--- src/rtl/regfile_pkg.sv ---
// Shared constants and state encoding for the register-file write arbiter.
package regfile_pkg;
    localparam int REG_ADDR_W = 5;
    localparam int REG_DATA_W = 32;
    localparam int NUM_REGS   = 32;
    localparam logic [REG_ADDR_W-1:0] REG_ZERO = '0;

    typedef enum logic {
        INIT = 1'b0,
        RUN  = 1'b1
    } arb_state_e;
endpackage

--- src/rtl/reg_scoreboard.sv ---
// Pending-write scoreboard: one busy bit per register, set on issue, cleared on RF commit.
module reg_scoreboard
    import regfile_pkg::*;
#(
    parameter int ADDR_W = REG_ADDR_W
) (
    input  logic              clk,
    input  logic              rst,
    input  logic              set_valid_i,
    input  logic [ADDR_W-1:0] set_addr_i,
    input  logic              clr_valid_i,
    input  logic [ADDR_W-1:0] clr_addr_i,
    input  logic [ADDR_W-1:0] rs1_addr_i,
    input  logic [ADDR_W-1:0] rs2_addr_i,
    output logic              rs1_busy_o,
    output logic              rs2_busy_o
);
    localparam int NREGS = 1 << ADDR_W;

    logic [NREGS-1:0] busy_q;
    logic [NREGS-1:0] busy_d;

    genvar gi;
    generate
        for (gi = 0; gi < NREGS; gi++) begin : g_busy
            if (gi == 0) begin : g_zero
                assign busy_d[gi] = 1'b0;
            end else begin : g_reg
                logic set_hit;
                logic clr_hit;
                assign set_hit = set_valid_i && (set_addr_i == ADDR_W'(gi));
                assign clr_hit = clr_valid_i && (clr_addr_i == ADDR_W'(gi));
                // A same-edge set belongs to a newer instruction, so it beats the clear.
                assign busy_d[gi] = set_hit || (busy_q[gi] && !clr_hit);
            end
        end
    endgenerate

    always_ff @(posedge clk or posedge rst) begin
        if (rst) begin
            busy_q <= '0;
        end else begin
            busy_q <= busy_d;
        end
    end

    assign rs1_busy_o = busy_q[rs1_addr_i];
    assign rs2_busy_o = busy_q[rs2_addr_i];
endmodule

--- src/rtl/regfile_write_arbiter.sv ---
// Shares the register-file write port between writeback requesters, zero-sweeps
// x1..x31 after reset, and tracks pending writes for RAW stall checks.
module regfile_write_arbiter
    import regfile_pkg::*;
#(
    parameter int NUM_REQ = 2,
    parameter int ADDR_W  = REG_ADDR_W,
    parameter int DATA_W  = REG_DATA_W
) (
    input  logic                      clk,
    input  logic                      rst,
    input  logic [NUM_REQ-1:0]        req_valid,
    output logic [NUM_REQ-1:0]        req_ready,
    input  logic [NUM_REQ*ADDR_W-1:0] req_addr,
    input  logic [NUM_REQ*DATA_W-1:0] req_data,
    input  logic                      issue_valid,
    input  logic [ADDR_W-1:0]         issue_rd,
    output logic                      issue_ready,
    input  logic [ADDR_W-1:0]         rs1_addr,
    input  logic [ADDR_W-1:0]         rs2_addr,
    output logic                      rs1_busy,
    output logic                      rs2_busy,
    output logic                      rf_write_enable,
    output logic [ADDR_W-1:0]         rf_write_reg,
    output logic [DATA_W-1:0]         rf_write_data,
    output logic                      init_done
);
    localparam int PTR_W = (NUM_REQ > 1) ? $clog2(NUM_REQ) : 1;
    localparam int CNT_W = ADDR_W + 1;

    arb_state_e        state_q, state_d;
    logic [CNT_W-1:0]  cnt_q, cnt_d;
    logic [PTR_W-1:0]  rr_q, rr_d;
    logic              init_done_q, init_done_d;
    logic              we_q, we_d;
    logic [ADDR_W-1:0] wreg_q, wreg_d;
    logic [DATA_W-1:0] wdata_q, wdata_d;

    logic [ADDR_W-1:0] addr_a [NUM_REQ];
    logic [DATA_W-1:0] data_a [NUM_REQ];
    logic [NUM_REQ-1:0] grant;
    logic [PTR_W-1:0]  win_idx;
    logic              contested;
    int                nv;

    genvar gi;
    generate
        for (gi = 0; gi < NUM_REQ; gi++) begin : g_slice
            assign addr_a[gi] = req_addr[gi*ADDR_W +: ADDR_W];
            assign data_a[gi] = req_data[gi*DATA_W +: DATA_W];
        end
    endgenerate

    // Scan from the pointer downward so the valid requester closest to it wins.
    always_comb begin
        win_idx = '0;
        nv      = 0;
        grant   = '0;
        for (int k = NUM_REQ - 1; k >= 0; k--) begin
            if (req_valid[(int'(rr_q) + k) % NUM_REQ]) begin
                win_idx = PTR_W'((int'(rr_q) + k) % NUM_REQ);
            end
        end
        for (int i = 0; i < NUM_REQ; i++) begin
            nv = nv + int'(req_valid[i]);
        end
        if (state_q == RUN && |req_valid) begin
            grant[win_idx] = 1'b1;
        end
    end

    assign contested = (nv > 1);

    always_comb begin
        state_d     = state_q;
        cnt_d       = cnt_q;
        rr_d        = rr_q;
        init_done_d = init_done_q;
        we_d        = 1'b0;
        wreg_d      = wreg_q;
        wdata_d     = wdata_q;
        if (state_q == INIT) begin
            // Counter top bit set means every nonzero register has been swept.
            if (cnt_q[CNT_W-1]) begin
                state_d     = RUN;
                init_done_d = 1'b1;
            end else begin
                we_d    = 1'b1;
                wreg_d  = cnt_q[ADDR_W-1:0];
                wdata_d = '0;
                cnt_d   = cnt_q + 1'b1;
            end
        end else if (|grant) begin
            we_d    = (addr_a[win_idx] != REG_ZERO);
            wreg_d  = addr_a[win_idx];
            wdata_d = data_a[win_idx];
            if (contested) begin
                rr_d = PTR_W'((int'(win_idx) + 1) % NUM_REQ);
            end
        end
    end

    always_ff @(posedge clk or posedge rst) begin
        if (rst) begin
            state_q     <= INIT;
            cnt_q       <= CNT_W'(1);
            rr_q        <= '0;
            init_done_q <= 1'b0;
            we_q        <= 1'b0;
            wreg_q      <= '0;
            wdata_q     <= '0;
        end else begin
            state_q     <= state_d;
            cnt_q       <= cnt_d;
            rr_q        <= rr_d;
            init_done_q <= init_done_d;
            we_q        <= we_d;
            wreg_q      <= wreg_d;
            wdata_q     <= wdata_d;
        end
    end

    reg_scoreboard #(
        .ADDR_W (ADDR_W)
    ) u_scoreboard (
        .clk         (clk),
        .rst         (rst),
        .set_valid_i (issue_valid && init_done_q),
        .set_addr_i  (issue_rd),
        .clr_valid_i (we_q),
        .clr_addr_i  (wreg_q),
        .rs1_addr_i  (rs1_addr),
        .rs2_addr_i  (rs2_addr),
        .rs1_busy_o  (rs1_busy),
        .rs2_busy_o  (rs2_busy)
    );

    assign req_ready       = grant;
    assign issue_ready     = init_done_q;
    assign init_done       = init_done_q;
    assign rf_write_enable = we_q;
    assign rf_write_reg    = wreg_q;
    assign rf_write_data   = wdata_q;
endmodule

--- config.mk ---
export PLATFORM = ihp-sg13g2
export DESIGN_NAME = regfile_write_arbiter
export DESIGN_NICKNAME = d
export VERILOG_FILES = /design/src/rtl/regfile_pkg.sv /design/src/rtl/reg_scoreboard.sv /design/src/rtl/regfile_write_arbiter.sv
export SDC_FILE = /design/constraint.sdc
export NUM_CORES = 1
export LEC_CHECK = 0
export ABC_CLOCK_PERIOD_IN_PS = 2400
export CAP_MARGIN = 0
export CELL_PAD_IN_SITES_DETAIL_PLACEMENT = 0
export CELL_PAD_IN_SITES_GLOBAL_PLACEMENT = 1
export CORE_MARGIN = 25
export CORE_UTILIZATION = 45
export CTS_BUF_LIST = sg13g2_buf_4 sg13g2_buf_8
export CTS_CLUSTER_SIZE = 5
export DETAILED_ROUTE_END_ITERATION = 10
export DONT_BUFFER_PORTS = 1
export GPL_TIMING_DRIVEN = 0
export PLACE_DENSITY = 0.75
export SLEW_MARGIN = 0
export SYNTH_ARGS = -nofsm -noshare
export SYNTH_HDL_FRONTEND = slang
export SYNTH_SLANG_ARGS = --single-unit
export TNS_END_PERCENT = 50
--- constraint.sdc ---
create_clock -name clk -period 2.4 [get_ports clk]
set_clock_uncertainty 0.15 [all_clocks]
set_input_delay 0.24 -clock clk [delete_from_list [all_inputs] [get_ports clk]]
set_output_delay 0.24 -clock clk [all_outputs]
set_load 0.02 [all_outputs]
==> results_dict.tcl, run 1 <==
set metrics [dict create \
    ys_seq_area_frac 0.480 \
    fmax_mhz 516 \
    cts_setup_buffers 0 \
    r2r_cells 10 \
    synth.area.top_cells "dfrbpq_1, o21ai_1, mux4_1, and3_1, a21oi_1" \
    grt_pass1_wl_um 31500 \
    gp_congestion 0.567 \
    avgSynthCellArea_um2 17.5 \
    area_delta_synth_final_pct 23.7 \
    clock-sinks 78 \
    fin_area_um2 9840 \
    critPathSlowestCell "dfrbpq_1" \
    cp_data_required_time_ps 2010 \
    powerDensity_nw_per_um2 375 \
    peakVddDrop_uv 3890 \
    final_cell_mix "o21ai_1, dfrbpq_1, dlygate4sd3_1, buf_1, a21oi_1" \
    crit_type "flop to output port" \
    place_area_um2 8240 \
    io_buffers 0 \
    dieArea_um2 33500 \
    r2r_slack_ps 500 \
    synth_cell_types 30 \
    tapCellCount 0 \
    numCtsBuffers 17 \
    fanout_violations 1 \
    slew_headroom 0.823 \
    drt_iter0_markers 281 \
    start_kind "flop" \
    max_cap_viol_count 0 \
    start_util 0.467 \
    tightest_slew_ps 444 \
    slew_violations 0 \
    worstHoldPathCells 3 \
    rsz0062_at_grt "false" \
    crit_path_cell_trace "buf_8 -> o21ai_1 -> buf_2 -> buf_4 -> buf_1 -> buf_2 -> buf_1 -> a21oi_1" \
    fin_cells 586 \
    first_pass_iters 4 \
    num-nets-final 680 \
    avgRoutedWirePerCell_um 36.7 \
    setup-violations-final 0 \
    post-place-cells 493 \
    cp_max_fo 8 \
    htree_levels 4 \
    layout-drive-gt1-share 0.0768 \
    crit_path_end_kind "output port" \
    post-synth-top-area-fraction 0.480 \
    antenna_found_initial 0 \
    cpPeakStageDelay_ps 180 \
    cts_resized 0 \
    die_w_um 183 \
    syn_nets 548 \
    netlist_area_um2 7960 \
    synthFlopType "dfrbpq_1" \
    yosysTopAreaCell "dfrbpq_1" \
    ios 138 \
    grt_overflow 0 \
    p_leak_nw 522 \
    critical_path_arrival_ps 1550 \
    vias 4050 \
    hpwl_um 16300 \
    final_common_cell "o21ai_1" \
    cts_root_buf "buf_4" \
    holdBufCountCts 73 \
    synthesis.instances 454 \
    grt_max_degree 17 \
    largest_reg_flops 32 \
    clk_latency_ps 330 \
    period_minus_slack_ps 1940 \
    drt_wl_total_um 21500 \
    drc 0 \
    die_h_um 183 \
    diodes 0 \
    final_util 0.578 \
    tritoncts "done" \
    synth-seq-cells 78 \
    fin_crit_sh 0.808 \
    rows 34 \
    total_power_w 0.00369 \
    via_per_inst 6.91 \
    outcome "complete, but fails checks" \
    clk_path_buf_depth 2 \
    synth_warnings 1 \
    first_global_vias 4055 \
    clk_pin_slew_ps 30 \
    antenna_left 0 \
    min_path_type "primary input to flop" \
    hold_viol_final 0 \
    core_um2 17000 \
    grt.total_usage 0.0861 \
    violations "fanout limit" \
]
path summary, 6_finish.rpt:
path | start | end
min reg2reg | rr_q | rr_q
min | req_addr[3] | rf_write_reg[3]
max | state_q | req_ready[0]
max reg2reg | rr_q | rf_write_data[20]
min in group asynchronous | rst | u_scoreboard.busy_q[8]
max in group asynchronous | rst | cnt_q[0]
layer usage:
| metal | vias to the layer above | wire [µm] | GRT usage |
|---|---|---|---|
| Metal5 | - | 0 | 0 |
| Metal2 | 1927 | 11900 | 0.230 |
| Metal3 | 133 | 8840 | 0.125 |
| Metal1 | 1990 | - | - |
| Metal4 | 0 | 771 | 0.00201 |
synth_stat cells, types with 5 or more instances:
| cell type | count |
|---|---|
| or3_1 | 6 |
| nand3_1 | 37 |
| o21ai_1 | 109 |
| buf_2 | 17 |
| a21oi_1 | 38 |
| inv_1 | 9 |
| and3_1 | 33 |
| nor2_1 | 8 |
| nand2_1 | 15 |
| buf_4 | 5 |
| mux4_1 | 15 |
| mux2_1 | 9 |
| buf_1 | 18 |
| nor2b_1 | 5 |
| dfrbpq_1 | 78 |
| nand2b_1 | 19 |
worst max-delay path: cells and delay by family (launching register included):
kind,cells,cell delay (ps)
compound gates,2,200
buf+inv,6,830
flops,1,180
kinds of logic after synthesis:
logic type                after synthesis  synth area share
DFF                                    78             0.480
buffers and inverters                  53            0.0629
xor gates and xnor gates                6            0.0109
and+or+nand+nor                       140             0.176
muxes                                  24            0.0924
AOI/OAI and AO/OA                     153             0.178
stage by stage:
step	TNS [ps]	setup slack, ps	hold WS [ps]
finish	0	461	25.4
global route	0	363	10.1
CTS	0	447	2.97
detailed placement	0	511	123
global placement	-690	-18.6	119
floorplan	0	448	108
final cells by class:
cell class / instances / area, µm²
fillers: 890 / 7190
plain buffers: 44 / 452
multi-input cells: 323 / 3630
clock inverters: 2 / 10.9
flip-flops and latches: 78 / 3820
repair buffers: 113 / 1480
inverters: 9 / 49.0
clock buffers: 17 / 392
power by group:
part | switching, W | internal, W
combinational | 0.000301 | 0.000368
clock | 0.000333 | 0.000505
sequential | 0.000178 | 0.00200
(Power assumes the default switching activity.)
==> run 2, diff against run 1 <==
--- a/config.mk
+++ b/config.mk
@@ -5,7 +5,7 @@
 export SDC_FILE = /design/constraint.sdc
 export NUM_CORES = 1
 export LEC_CHECK = 0
-export ABC_CLOCK_PERIOD_IN_PS = 2400
+export ABC_CLOCK_PERIOD_IN_PS = 1900
 export CAP_MARGIN = 0
 export CELL_PAD_IN_SITES_DETAIL_PLACEMENT = 0
 export CELL_PAD_IN_SITES_GLOBAL_PLACEMENT = 1
==> constraint.sdc (replaced) <==
create_clock -name clk -period 1.9 [get_ports clk]
set_clock_uncertainty 0.15 [all_clocks]
set_input_delay 0.19 -clock clk [delete_from_list [all_inputs] [get_ports clk]]
set_output_delay 0.19 -clock clk [all_outputs]
set_load 0.02 [all_outputs]
==> run 2 against run 1 <==
Compared with the run above:
- highest routed layer unchanged
- critical path depth grew 2
- sequential share of layout area is 0.97 points lower
- sequential cell count stayed put
- cell area grew 2.6%
- non-clock buffer count grew 14
- critical path type is now flop to flop
- sequential power increased by 27%
- the flow still finishes with violations (fanout limit)
- routed wire length is 0.23% lower
- die area did not move
- worst hold slack got worse by 5.7 ps
- utilization grew 1.5 points
- final cell count increased by 2.4%
- power increased by 27%
- critical endpoint is now rf_write_data[21]
==> results_dict.tcl, run 2 (synthesized netlist as in run 1, its figures left out) <==
set metrics [dict create \
    cts_setup_buffers 0 \
    powerDensity_nw_per_um2 465 \
    dieArea_um2 33500 \
    htree_levels 4 \
    num-nets-final 694 \
    cp_data_required_time_ps 1960 \
    grt_pass1_wl_um 31700 \
    fin_setup_tns_ps 0 \
    setup-violations-final 0 \
    start_util 0.467 \
    fin_crit_sh 0.921 \
    drc 0 \
    core_um2 17000 \
    numCtsBuffers 17 \
    period_minus_slack_ps 1750 \
    clk_latency_ps 330 \
    clk_pin_slew_ps 30 \
    first_global_vias 4133 \
    vias 4150 \
    final_common_cell "o21ai_1" \
    drt_wl_total_um 21400 \
    diodes 0 \
    avgRoutedWirePerCell_um 35.7 \
    area_delta_synth_final_pct 26.9 \
    rows 34 \
    die_w_um 183 \
    grt_max_degree 17 \
    layout-drive-gt1-share 0.0850 \
    clock-sinks 78 \
    outcome "complete, but fails checks" \
    drt_iter0_markers 345 \
    io_buffers 0 \
    max_cap_viol_count 0 \
    grt.total_usage 0.0858 \
    antenna_left 0 \
    first_pass_iters 4 \
    tightest_slew_ps 447 \
    final_cell_mix "o21ai_1, dlygate4sd3_1, dfrbpq_1, buf_1" \
    gp_congestion 0.564 \
    final_util 0.593 \
    crit_type "flop to flop" \
    peakVddDrop_uv 9150 \
    min_path_type "primary input to flop" \
    antenna_found_initial 0 \
    rsz0062_at_grt "false" \
    fanout_violations 1 \
    crit_path_end_kind "flop" \
    slew_violations 0 \
    cp_max_fo 8 \
    grt_overflow 0 \
    hold_viol_final 0 \
    post-place-cells 492 \
    r2r_slack_ps 150 \
    ios 138 \
    tapCellCount 0 \
    violations "fanout limit" \
    p_leak_nw 511 \
    start_kind "flop" \
    die_h_um 183 \
    fmax_mhz 571 \
    slew_headroom 0.822 \
    cts_root_buf "buf_4" \
    largest_reg_flops 32 \
    hpwl_um 16200 \
    clk_path_buf_depth 2 \
    critical_path_arrival_ps 1820 \
    tritoncts "done" \
    via_per_inst 6.92 \
    fin_cells 600 \
]
## run 2: cell types whose count changed in the layout (fill, tap and decap cells not counted), sizes merged
| cell | previous run | this run |
|---|---|---|
| buf | 101 | 100 |
| dlygate4sd3 | 73 | 88 |
## run 2: final cells by class
cell class	instances	area (µm²)
Fill cell	877	6930
Multi-Input combinational cell	323	3640
Inverter	9	50.8
Clock buffer	17	392
Timing Repair Buffer	127	1730
Buffer	44	452
Clock inverter	2	10.9
Sequential cell	78	3820
## run 2: final timing paths
kind,start,to,cells after the start
max in group asynchronous,rst,rf_write_data[14],5
hold / removal,issue_rd[1],u_scoreboard.busy_q[24],3
min in group asynchronous,rst,rf_write_data[28],3
setup reg to reg,rr_q,rf_write_data[21],10
hold reg to reg,rr_q,rr_q,1
setup / recovery,rr_q,rf_write_data[21],10
## run 2: critical path, stage by stage, from the launching register on
cell           delay [ps]
dfrbpq_1              180
nand2b_1              100
buf_8                 100
nand2_2                70
buf_8                 100
buf_2                 120
buf_2                 110
buf_2                 130
a21oi_1                90
o21ai_1                90
dlygate4sd3_1         380
## run 2: timing repair
item,in CTS,in global routing
hold buffers,84,4
gates resized for setup,0,5
hold endpoints to repair,66,2
endpoints found under the setup margin,0,9
## run 2: per-layer routing
metal | global-route usage | up-vias | routed length, µm
Metal5 | 0 | - | 0
Metal3 | 0.125 | 157 | 8930
Metal4 | 0.00107 | 0 | 923
Metal1 | - | 2017 | -
Metal2 | 0.229 | 1976 | 11600
## run 2: power breakdown
group / total [W] / switching (W) / internal, W
combinational: 0.000878 / 0.000385 / 0.000493
sequential: 0.00276 / 0.000225 / 0.00253
clock: 0.00106 / 0.000426 / 0.000637
total: 0.00470 / 0.00104 / 0.00366
## run 2: metrics by stage
step	power [W]	instance area, µm²	hold slack, ps	worst slack (ps)
floorplan	0.00320	7960	108	586
global placement	0.00337	7960	120	395
detailed placement	0.00342	8230	124	138
CTS	0.00469	10000	3.34	7.38
global route	0.00488	10100	13.5	32.7
finish	0.00470	10100	19.8	149
